### src/rtl/stream_xbar_pkg.sv
// Shared types and width helpers for the stream crossbar arbitration logic.
package stream_xbar_pkg;

    typedef enum logic {
        IDLE   = 1'b0,
        LOCKED = 1'b1
    } arb_state_t;

    // max(1, clog2(n)): keeps index/dest fields at least one bit wide.
    function automatic int clog2_min1(input int n);
        return (n <= 2) ? 1 : $clog2(n);
    endfunction

endpackage

### src/rtl/stream_rr_picker.sv
// Combinational round-robin pick: first set request at or above ptr, wrapping N-1 -> 0.
module stream_rr_picker #(
    parameter int N = 2,
    parameter int W = 1
) (
    input  logic [N-1:0] req,
    input  logic [W-1:0] ptr,
    output logic [W-1:0] idx,
    output logic         found
);

    always_comb begin
        idx   = '0;
        found = 1'b0;
        for (int k = 0; k < N; k++) begin
            if (!found && req[(int'(ptr) + k) % N]) begin
                found = 1'b1;
                idx   = W'((int'(ptr) + k) % N);
            end
        end
    end

endmodule

### src/rtl/stream_port_arbiter.sv
// Packet-level round-robin owner selection for one crossbar output port.
// Optional stall timeout with forced release: define STREAM_ARB_TIMEOUT_EN.
module stream_port_arbiter
    import stream_xbar_pkg::*;
#(
    parameter  int S_DATA_COUNT   = 2,
    parameter  int M_DATA_COUNT   = 3,
    parameter  int PORT_IDX       = 0,
    parameter  int TIMEOUT_CYCLES = 256,
    localparam int T_ID___WIDTH   = clog2_min1(S_DATA_COUNT),
    localparam int T_DEST_WIDTH   = clog2_min1(M_DATA_COUNT)
) (
    input  logic                    clk_i,
    input  logic                    rst_i,
    input  logic [T_DEST_WIDTH-1:0] s_dest_i [S_DATA_COUNT],
    input  logic [S_DATA_COUNT-1:0] s_valid_i,
    input  logic [S_DATA_COUNT-1:0] s_last_i,
    input  logic                    m_ready_i,
    output logic [T_ID___WIDTH-1:0] grant_o,
    output logic                    grant_valid_o,
    output logic                    timeout_o
);

    arb_state_t              state_q, state_d;
    logic [T_ID___WIDTH-1:0] grant_q, grant_d;
    logic [T_ID___WIDTH-1:0] ptr_q, ptr_d, ptr_adv, pick_ptr, pick_idx;
    logic                    gvalid_q, gvalid_d;
    logic [S_DATA_COUNT-1:0] req, owner_mask, cand;
    logic                    pick_found, beat, last_beat, force_rel, rel;

    always_comb begin
        for (int i = 0; i < S_DATA_COUNT; i++) begin
            req[i]        = s_valid_i[i] && (s_dest_i[i] == T_DEST_WIDTH'(PORT_IDX));
            owner_mask[i] = (grant_q == T_ID___WIDTH'(i));
        end
    end

    // A beat moves on the owner's stream when its valid and the port's ready
    // are both high in the same cycle; the packet ends on a beat with last set.
    assign beat      = s_valid_i[grant_q] && m_ready_i;
    assign last_beat = beat && s_last_i[grant_q];
    assign rel       = (state_q == LOCKED) && (last_beat || force_rel);
    assign ptr_adv   = (int'(grant_q) == S_DATA_COUNT - 1) ? '0 : grant_q + 1'b1;

    // On release the old owner sits out this pick and the search starts past it.
    assign cand     = rel ? (req & ~owner_mask) : req;
    assign pick_ptr = rel ? ptr_adv : ptr_q;

    stream_rr_picker #(
        .N (S_DATA_COUNT),
        .W (T_ID___WIDTH)
    ) u_picker (
        .req   (cand),
        .ptr   (pick_ptr),
        .idx   (pick_idx),
        .found (pick_found)
    );

    always_comb begin
        state_d  = state_q;
        grant_d  = grant_q;
        gvalid_d = gvalid_q;
        ptr_d    = ptr_q;
        case (state_q)
            IDLE: begin
                if (pick_found) begin
                    grant_d  = pick_idx;
                    gvalid_d = 1'b1;
                    state_d  = LOCKED;
                end
            end
            LOCKED: begin
                if (rel) begin
                    ptr_d = ptr_adv;
                    if (pick_found) begin
                        grant_d = pick_idx;
                    end else begin
                        gvalid_d = 1'b0;
                        state_d  = IDLE;
                    end
                end
            end
            default: state_d = IDLE;
        endcase
    end

    always_ff @(posedge clk_i) begin
        if (rst_i) begin
            state_q  <= IDLE;
            grant_q  <= '0;
            gvalid_q <= 1'b0;
            ptr_q    <= '0;
        end else begin
            state_q  <= state_d;
            grant_q  <= grant_d;
            gvalid_q <= gvalid_d;
            ptr_q    <= ptr_d;
        end
    end

`ifdef STREAM_ARB_TIMEOUT_EN
    localparam int CNT_W = $clog2(TIMEOUT_CYCLES) + 1;

    logic [CNT_W-1:0] stall_cnt_q;
    logic             timeout_q;

    assign force_rel = (state_q == LOCKED) && !beat &&
                       (stall_cnt_q == CNT_W'(TIMEOUT_CYCLES - 1));

    always_ff @(posedge clk_i) begin
        if (rst_i) begin
            stall_cnt_q <= '0;
            timeout_q   <= 1'b0;
        end else begin
            if ((state_q == LOCKED) && !beat && !force_rel) begin
                stall_cnt_q <= stall_cnt_q + 1'b1;
            end else begin
                stall_cnt_q <= '0;
            end
            timeout_q <= force_rel;
        end
    end

    assign timeout_o = timeout_q;
`else
    assign force_rel = 1'b0;
    assign timeout_o = 1'b0;
`endif

    assign grant_o       = grant_q;
    assign grant_valid_o = gvalid_q;

endmodule

### config.mk
export PLATFORM = asap7
export DESIGN_NAME = stream_port_arbiter
export DESIGN_NICKNAME = d
export VERILOG_FILES = /design/src/rtl/stream_xbar_pkg.sv /design/src/rtl/stream_rr_picker.sv /design/src/rtl/stream_port_arbiter.sv
export SDC_FILE = /design/constraint.sdc
export NUM_CORES = 1
export LEC_CHECK = 0
export ABC_AREA = 1
export BUFFER_PORTS_ARGS = -buffer_cell BUFx2_ASAP7_75t_R
export CORE_AREA = 2 2 6.1 6.3
export CORNER = TC
export DETAILED_ROUTE_END_ITERATION = 7
export DIE_AREA = 0 0 8.1 8.3
export GPL_ROUTABILITY_DRIVEN = 0
export HOLD_SLACK_MARGIN = 5.0
export SYNTH_ARGS = -nofsm -noshare
export SYNTH_HDL_FRONTEND = slang
export SYNTH_SLANG_ARGS = --single-unit
### constraint.sdc
# times in ps, capacitances in fF
create_clock -name clk_i -period 280 [get_ports clk_i]
set_input_delay 56 -clock clk_i [delete_from_list [all_inputs] [get_ports clk_i]]
set_output_delay 56 -clock clk_i [all_outputs]
set_load 5 [all_outputs]
==> impl_metrics.ini, run 1 <==
[outcome]
status = completed

[logic_synthesis]
yosysWarnings = 1
synth_top_cells_by_count = INVx1, AOI21x1, NOR2x1, DFFHQNx1
ys_top_cells_by_area = DFFHQNx1, AOI21x1, NOR2x1
yosys.area.top_type_share = 0.249
yosysSeqAreaShare = 0.249
avgSynthCellArea_sq_um = 0.117
yosys_register_bits = 4
synth_ff_type = DFFHQNx1
syn_nets = 51
async_reset_ff_frac = 0
yosysMostFrequentCell = INVx1
yosys.area.top_type = DFFHQNx1
syn_inst = 40
synth.distinct_cells = 18
netlist_area_sq_um = 4.68

[global_routing]
grt_overflow = 0
grt_pass1_vias = 362
grt_pass1_wl_um = 151
grt_use_total = 0.0182
grt_max_degree = 7

[clock_tree]
cts_buffers = 3
holdBufCountCts = 0
cts_tree = done
clkSinkCount = 4
cts_resized = 0
clockBufferDepth = 2
cts_root_buf = BUFx2
clk_pin_slew_ps = 10
cts_max_level = 1
clk_latency_ps = 34
cts_setup_buffers = 0

[pwr]
power.share.sequential = 0.391
combPwrFrac = 0.271
switching_power_w = 0.0000158
p_per_area_mw_per_mm2 = 7930
vdd_drop_max_mv = 0.923
clkPwrFrac = 0.338
swShare = 0.310
p_leak_nw = 4.40
cellInternalPower_w = 0.0000352

[detailed_routing]
firstDrtPassIters = 2
wl_per_cell_um = 1.10
vias = 334
drt_iter0_drc = 7
avgViaCountPerCell = 4.02
antenna_left = 0
post-route-drc-count = 0
wl_um = 91

[finish]
area_growth_pct = 37.4
diodes = 0
fillerInstances = 93
multiInputGateArea_sq_um = 2.84
fin_nets = 66
drive_gt1_frac = 0.396
seq_area_sq_um = 1.17

[place]
pre_cts_ws_ps = 39.1
io_buffers = 12
hpwl_um = 84.4

[timing]
period_share = 0.855
tns_ps = 0
rsz0062_at_grt = no
slew_violations = 0
whs_ps = 38.7
worst_slew_margin_rel = 0.795
hold_violations = 0
fin_crit_ps = 239
setup_viol = 0
timing.fmax_ghz = 4.18
setup_slack_ps = 40.6
tightest_slew_ps = 65.6
finClkSkew_ps = 1.28

[worst_setup_path]
r2r_start = grant_o
setup.worst_path.start = grant_o
critPathMaxFanout = 6
crit_end = grant_o
arrival_ps = 269
r2r-end = grant_o
critPathKind = register to register
worstPathRequired_ps = 309
r2r_cells = 7
setup.worst_path.end_class = register
start_kind = register
r2r_slack_ps = 41

[hold_path]
hp-start = rst_i
hold_path_depth = 2
hp-class = input pin to register

[job]
drv_cap = 0

[floorplan]
start_util = 0.289
rows = 15
die_h_um = 8.30
io_pins = 14
die_w_um = 8.10
die-area_sq_um = 67.2
core_sq_um = 16.2
cells by family (layout without fill, tap and decap cells):
logic type             after synthesis  count (layout)  synth area share
and+or+nand+nor                     14              14             0.358
buffers and inverters               11              24             0.134
AOI/OAI and AO/OA                   10              10             0.249
DFF                                  4               4             0.249
other                                1               1           0.00935
critical path, cell delays in order (launching register included):
cell and delay (ps):
DFFHQNx1 74, AND2x4 34, OAI21x1 23, NOR3x2 25
AOI21x1 27, NOR2x2 22, OAI21x1 16, AOI21x1 11
metrics by stage:
stage | instances | utilization | area, sq um | power [W]
after detailed placement | 80 | 0.384 | 6.21 | 0.0000342
after CTS | 83 | 0.397 | 6.43 | 0.0000513
after global placement | 80 | 0.384 | 6.21 | 0.0000341
after floorplan | 40 | - | 4.68 | 0.0000308
final | 83 | 0.397 | 6.43 | 0.0000510
after global routing | 83 | 0.397 | 6.43 | 0.0000531
cells in the final DEF (no fill, tap or decap):
master	instances
NOR2x2	2
AND2x4	1
OAI21x1	2
AOI21x1	5
NAND3x1	1
AO21x1	2
AND2x2	1
NAND2x1	1
DFFHQNx1	4
AOI211x1	1
INVx2	1
INVx1	8
NOR3x2	1
OR3x1	2
BUFx2	15
TIELOx1	1
NOR2x1	5
cell type report:
cell class,count,area share
Clock buffer,3,0.0340
Inverter,9,0.0635
Timing Repair Buffer,12,0.136
Tap cell,30,0.136
Multi-Input combinational cell,24,0.442
Sequential cell,4,0.181
Tie cell,1,0.00680
power groups by stage:
stage	Sequential [W]	Combinational (W)	Clock (W)
2_1_floorplan	0.0000198	0.0000110	0
3_3_place_gp	0.0000202	0.0000138	0
3_5_place_dp	0.0000203	0.0000139	0
4_1_cts	0.0000199	0.0000139	0.0000174
5_1_grt	0.0000200	0.0000145	0.0000187
6_report	0.0000199	0.0000138	0.0000172
flip-flops by register name (all words and copies together) (netlist names):
signal and cells:
grant_valid_o 1, grant_o 1, state_q 1, ptr_q 1
worst min path at each step:
stage | end
after floorplan | grant_o
after global placement | grant_valid_o
after detailed placement | ptr_q
after CTS | state_q
after global routing | grant_o
final | state_q
layer usage:
layer	GRT usage	routed length, um	vias to the layer above
M7	0	0	-
M6	0	0	0
M5	0.0199	13	0
M4	0.0114	9	12
M3	0.0316	36	16
M2	0.0284	31	159
M1	-	-	147
Note: power is estimated with default switching activity, not from simulation.
==> run 2, diff against run 1 <==
--- a/config.mk
+++ b/config.mk
@@ -9,6 +9,7 @@
 export BUFFER_PORTS_ARGS = -buffer_cell BUFx2_ASAP7_75t_R
 export CORE_AREA = 2 2 6.1 6.3
 export CORNER = TC
+export CTS_BUF_LIST = BUFx16f_ASAP7_75t_R
 export DETAILED_ROUTE_END_ITERATION = 7
 export DIE_AREA = 0 0 8.1 8.3
 export GPL_ROUTABILITY_DRIVEN = 0
==> run 2 against run 1 <==
Setup slack better by 0.053 ps; power increased by 140%; sequential share of layout area shrank 1.9 points; final cell count stayed put; via count up 1.8%; final area up 12%; maximum frequency hardly changed; largest power group is now clock.
==> impl_metrics.ini, run 2 (same netlist as run 1, synthesis figures left out) <==
[detailed_routing]
avgViaCountPerCell = 4.10
m4_length_um = 10
antenna_left = 0
wl_um = 94
wl_per_cell_um = 1.13
drt_iter0_drc = 9
post-route-drc-count = 0
wl_m2_um = 32
firstDrtPassIters = 2
vias = 340
highest_layer = M5
route.m3.wl_um = 36

[floorplan]
io_pins = 14
die-area_sq_um = 67.2
die_w_um = 8.10
core_sq_um = 16.2
rows = 15
start_util = 0.289
die_h_um = 8.30

[finish]
final_common_cell = BUFx2
layout_common_cells = BUFx2, INVx1, NOR2x1, AOI21x1, DFFHQNx1
diodes = 0
fin_nets = 66
final_util = 0.443
drive_gt1_frac = 0.396
area_growth_pct = 53.3

[job]
drv_cap = 0

[pwr]
p_leak_nw = 5.73
combPwrFrac = 0.114
vdd_drop_max_mv = 3.39
p_per_area_mw_per_mm2 = 16900
swShare = 0.190
cellInternalPower_w = 0.0000981
switching_power_w = 0.0000230
clkPwrFrac = 0.721
power.share.sequential = 0.165

[timing]
hold_violations = 0
tightest_slew_ps = 65.7
slew_violations = 0
setup_viol = 0
worst_slew_margin_rel = 0.795
tns_ps = 0
fin_crit_ps = 239
timing.fmax_ghz = 4.18
rsz0062_at_grt = no
period_share = 0.855
finClkSkew_ps = 0.879

[clock_tree]
holdBufCountCts = 0
cts_max_level = 1
cts_setup_buffers = 0
cts_resized = 0
clk_latency_ps = 34
clkSinkCount = 4
cts_tree = done
clk_pin_slew_ps = 7
clockBufferDepth = 2
cts_buffers = 3
cts_root_buf = BUFx16f

[worst_setup_path]
r2r-end = grant_o
arrival_ps = 268
worstPathRequired_ps = 309
r2r_slack_ps = 41
setup.worst_path.end_class = register
critPathMaxFanout = 6
r2r_cells = 7
start_kind = register
critPathKind = register to register
r2r_start = grant_o

[hold_path]
holdPathEnd = state_q
hp-class = input pin to register
hp-start = rst_i
hold_path_depth = 2

[global_routing]
grt_overflow = 0
grt_pass1_wl_um = 157
grt_use_total = 0.0202
grt_max_degree = 7
grt_pass1_vias = 368

[outcome]
status = completed

[place]
io_buffers = 12
hpwl_um = 84.4
-- run 2: cell types whose count changed in the layout (fill, tap and decap cells not counted) --
cell	change
BUFx2	-3
BUFx16f	+3
-- run 2: worst max-delay path by stage --
stage / startpoint / endpoint / slack, ps
global placement: grant_o / grant_valid_o / 41
detailed placement: grant_o / grant_valid_o / 39
floorplan: grant_o / grant_valid_o / 62
finish: grant_o / grant_o / 41
global route: grant_o / grant_o / 32
CTS: grant_o / grant_o / 40
-- run 2: layout make-up --
| cell class | instances | area (sq um) |
|---|---|---|
| repair buffers | 12 | 0.875 |
| flip-flops and latches | 4 | 1.17 |
| well taps | 30 | 0.875 |
| inverters | 9 | 0.408 |
| clock buffers | 3 | 0.962 |
| multi-input cells | 24 | 2.84 |
| fillers | 91 | 9.01 |
| tie cells | 1 | 0.0437 |
-- run 2: power groups by stage --
stage,Sequential (W),Combinational [W],Clock (W)
2_1_floorplan,0.0000198,0.0000110,0
3_3_place_gp,0.0000202,0.0000138,0
3_5_place_dp,0.0000203,0.0000139,0
4_1_cts,0.0000200,0.0000139,0.0000880
5_1_grt,0.0000201,0.0000145,0.0000894
6_report,0.0000200,0.0000138,0.0000873
-- run 2: through the flow --
stage                     power [W]  worst slack [ps]  std cells  cell area, sq um  hold slack (ps)
after detailed placement  0.0000342              39.1         80              6.21             69.7
after CTS                  0.000122              40.1         83              7.17             39.3
after global routing       0.000124              31.9         83              7.17             41.3
after global placement    0.0000341              40.7         80              6.21             69.8
final                      0.000121              40.7         83              7.17             39.8
after floorplan           0.0000308              62.0         40              4.68             50.7
-- run 2: worst max-delay path, cell delays in order (launching register included) --
cell and delay [ps]:
DFFHQNx1 73, AND2x4 34, OAI21x1 23, NOR3x2 25, AOI21x1 27, NOR2x2 22, OAI21x1 16, AOI21x1 11
-- run 2: per-layer routing --
metal	vias to the layer above	GRT usage
M2	163	0.0300
M1	147	-
M6	0	0
M7	-	0
M3	17	0.0320
M5	0	0.0274
M4	13	0.0138
==> run 3, diff against run 2 <==
--- a/config.mk
+++ b/config.mk
@@ -7,6 +7,8 @@
 export LEC_CHECK = 0
 export ABC_AREA = 1
 export BUFFER_PORTS_ARGS = -buffer_cell BUFx2_ASAP7_75t_R
+export CELL_PAD_IN_SITES_DETAIL_PLACEMENT = 1
+export CELL_PAD_IN_SITES_GLOBAL_PLACEMENT = 1
 export CORE_AREA = 2 2 6.1 6.3
 export CORNER = TC
 export CTS_BUF_LIST = BUFx16f_ASAP7_75t_R
@@ -14,6 +16,7 @@
 export DIE_AREA = 0 0 8.1 8.3
 export GPL_ROUTABILITY_DRIVEN = 0
 export HOLD_SLACK_MARGIN = 5.0
+export PLACE_DENSITY_LB_ADDON = 0.1
 export SYNTH_ARGS = -nofsm -noshare
 export SYNTH_HDL_FRONTEND = slang
 export SYNTH_SLANG_ARGS = --single-unit
==> run 3 against run 2 <==
Wire length increased by 8.5%; clock power about the same; sequential share of layout area unchanged; final area unchanged; global-route usage increased by 0.20 points; flip-flop and latch count unchanged; die area unchanged; non-clock buffer count unchanged; worst hold slack improved by 0.12 ps; count of clock-buffer cells in the layout unchanged; critical path depth unchanged.
==> impl_metrics.ini, run 3 (same netlist as run 1, synthesis figures left out) <==
[outcome]
status = completed

[global_routing]
grt_max_degree = 7
grt_overflow = 0
grt_pass1_vias = 395
grt_use_total = 0.0222
grt_pass1_wl_um = 176

[worst_setup_path]
setup.worst_path.end_class = register
slowest_stage = DFFHQNx1
start_kind = register
arrival_ps = 269
critPathMaxFanout = 6
cp_cell_sequence = AND2x4 > OAI21x1 > NOR3x2 > AOI21x1 > NOR2x2 > OAI21x1 > AOI21x1
critPathKind = register to register
cp.buffers_inverters = 0
cpPeakStageDelay_ps = 74
path_delay_family = simple AND/OR/NAND/NOR gates
worstPathRequired_ps = 308

[finish]
final_util = 0.443
layout_common_cells = BUFx2, INVx1, NOR2x1, AOI21x1, DFFHQNx1
finalInstanceArea_sq_um = 7.17
fillerInstances = 116
fin_nets = 66
final_common_cell = BUFx2
area_growth_pct = 53.3
diodes = 0
drive_gt1_frac = 0.396

[pwr]
clkPwrFrac = 0.721
switching_power_w = 0.0000232
p_per_area_mw_per_mm2 = 16900
vdd_drop_max_mv = 3.72
p_leak_nw = 5.73
combPwrFrac = 0.114
cellInternalPower_w = 0.0000981
swShare = 0.191
power.share.sequential = 0.165

[timing]
timing.fmax_ghz = 4.16
slew_violations = 0
worst_slew_margin_rel = 0.791
finClkSkew_ps = 0.637
rsz0062_at_grt = no
hold_violations = 0
setup_viol = 0
fin_crit_ps = 240
period_share = 0.858
tightest_slew_ps = 67.0
tns_ps = 0

[job]
drv_cap = 0

[detailed_routing]
route.m3.wl_um = 42
wl_m2_um = 31
wl_um = 102
avgViaCountPerCell = 4.24
firstDrtPassIters = 2
highest_layer = M5
m4_length_um = 12
post-route-drc-count = 0
vias = 352
drt_iter0_drc = 2
wl_per_cell_um = 1.23
antenna_left = 0

[floorplan]
core_sq_um = 16.2
die-area_sq_um = 67.2
die_h_um = 8.30
rows = 15
start_util = 0.289
io_pins = 14
die_w_um = 8.10

[clock_tree]
holdBufCountCts = 0
cts_resized = 0
cts_root_buf = BUFx16f
clk_pin_slew_ps = 7
cts_setup_buffers = 0
cts_max_level = 1
clockBufferDepth = 2
cts_buffers = 3
cts_tree = done
clkSinkCount = 4
clk_latency_ps = 34

[place]
postPlaceCellArea_sq_um = 6.21
io_buffers = 12
hpwl_um = 90.8

[hold_path]
hp-class = input pin to register
## run 3: cell counts in the layout (fill, tap and decap cells not counted)
No cell type changed its count.
## run 3: metal layers
layer  vias to the layer above  GRT usage
M4                          13     0.0216
M6                           0          0
M7                           -          0
M2                         173     0.0325
M1                         147          -
M3                          19     0.0376
M5                           0     0.0205
## run 3: worst paths after layout
kind	start	end	slack [ps]	depth (start not counted)
setup / recovery	grant_o	grant_o	40	7
hold reg to reg	grant_valid_o	grant_valid_o	71	2
hold / removal	rst_i	state_q	40	2
setup reg to reg	grant_o	grant_o	40	7
## run 3: area by class of cell
type,instances,area (sq um),area share
well taps,30,0.875,0.122
repair buffers,12,0.875,0.122
tie cells,1,0.0437,0.00610
inverters,9,0.408,0.0569
clock buffers,3,0.962,0.134
flip-flops and latches,4,1.17,0.163
multi-input cells,24,2.84,0.396
## run 3: stage by stage
stage | setup slack [ps] | total power, W | std cells | hold slack, ps
after floorplan | 62.0 | 0.0000308 | 40 | 50.7
after global placement | 41.8 | 0.0000340 | 80 | 68.9
after detailed placement | 38.8 | 0.0000342 | 80 | 70.4
after CTS | 37.8 | 0.000122 | 83 | 39.8
after global routing | 28.1 | 0.000124 | 83 | 41.2
final | 39.7 | 0.000121 | 83 | 40.0
## run 3: power groups by stage
| stage | logic [W] | clock network, W | registers (W) |
|---|---|---|---|
| after global placement | 0.0000138 | 0 | 0.0000203 |
| after detailed placement | 0.0000139 | 0 | 0.0000203 |
| after global routing | 0.0000146 | 0.0000895 | 0.0000202 |
| final | 0.0000138 | 0.0000875 | 0.0000201 |
| after CTS | 0.0000140 | 0.0000880 | 0.0000201 |
| after floorplan | 0.0000110 | 0 | 0.0000198 |
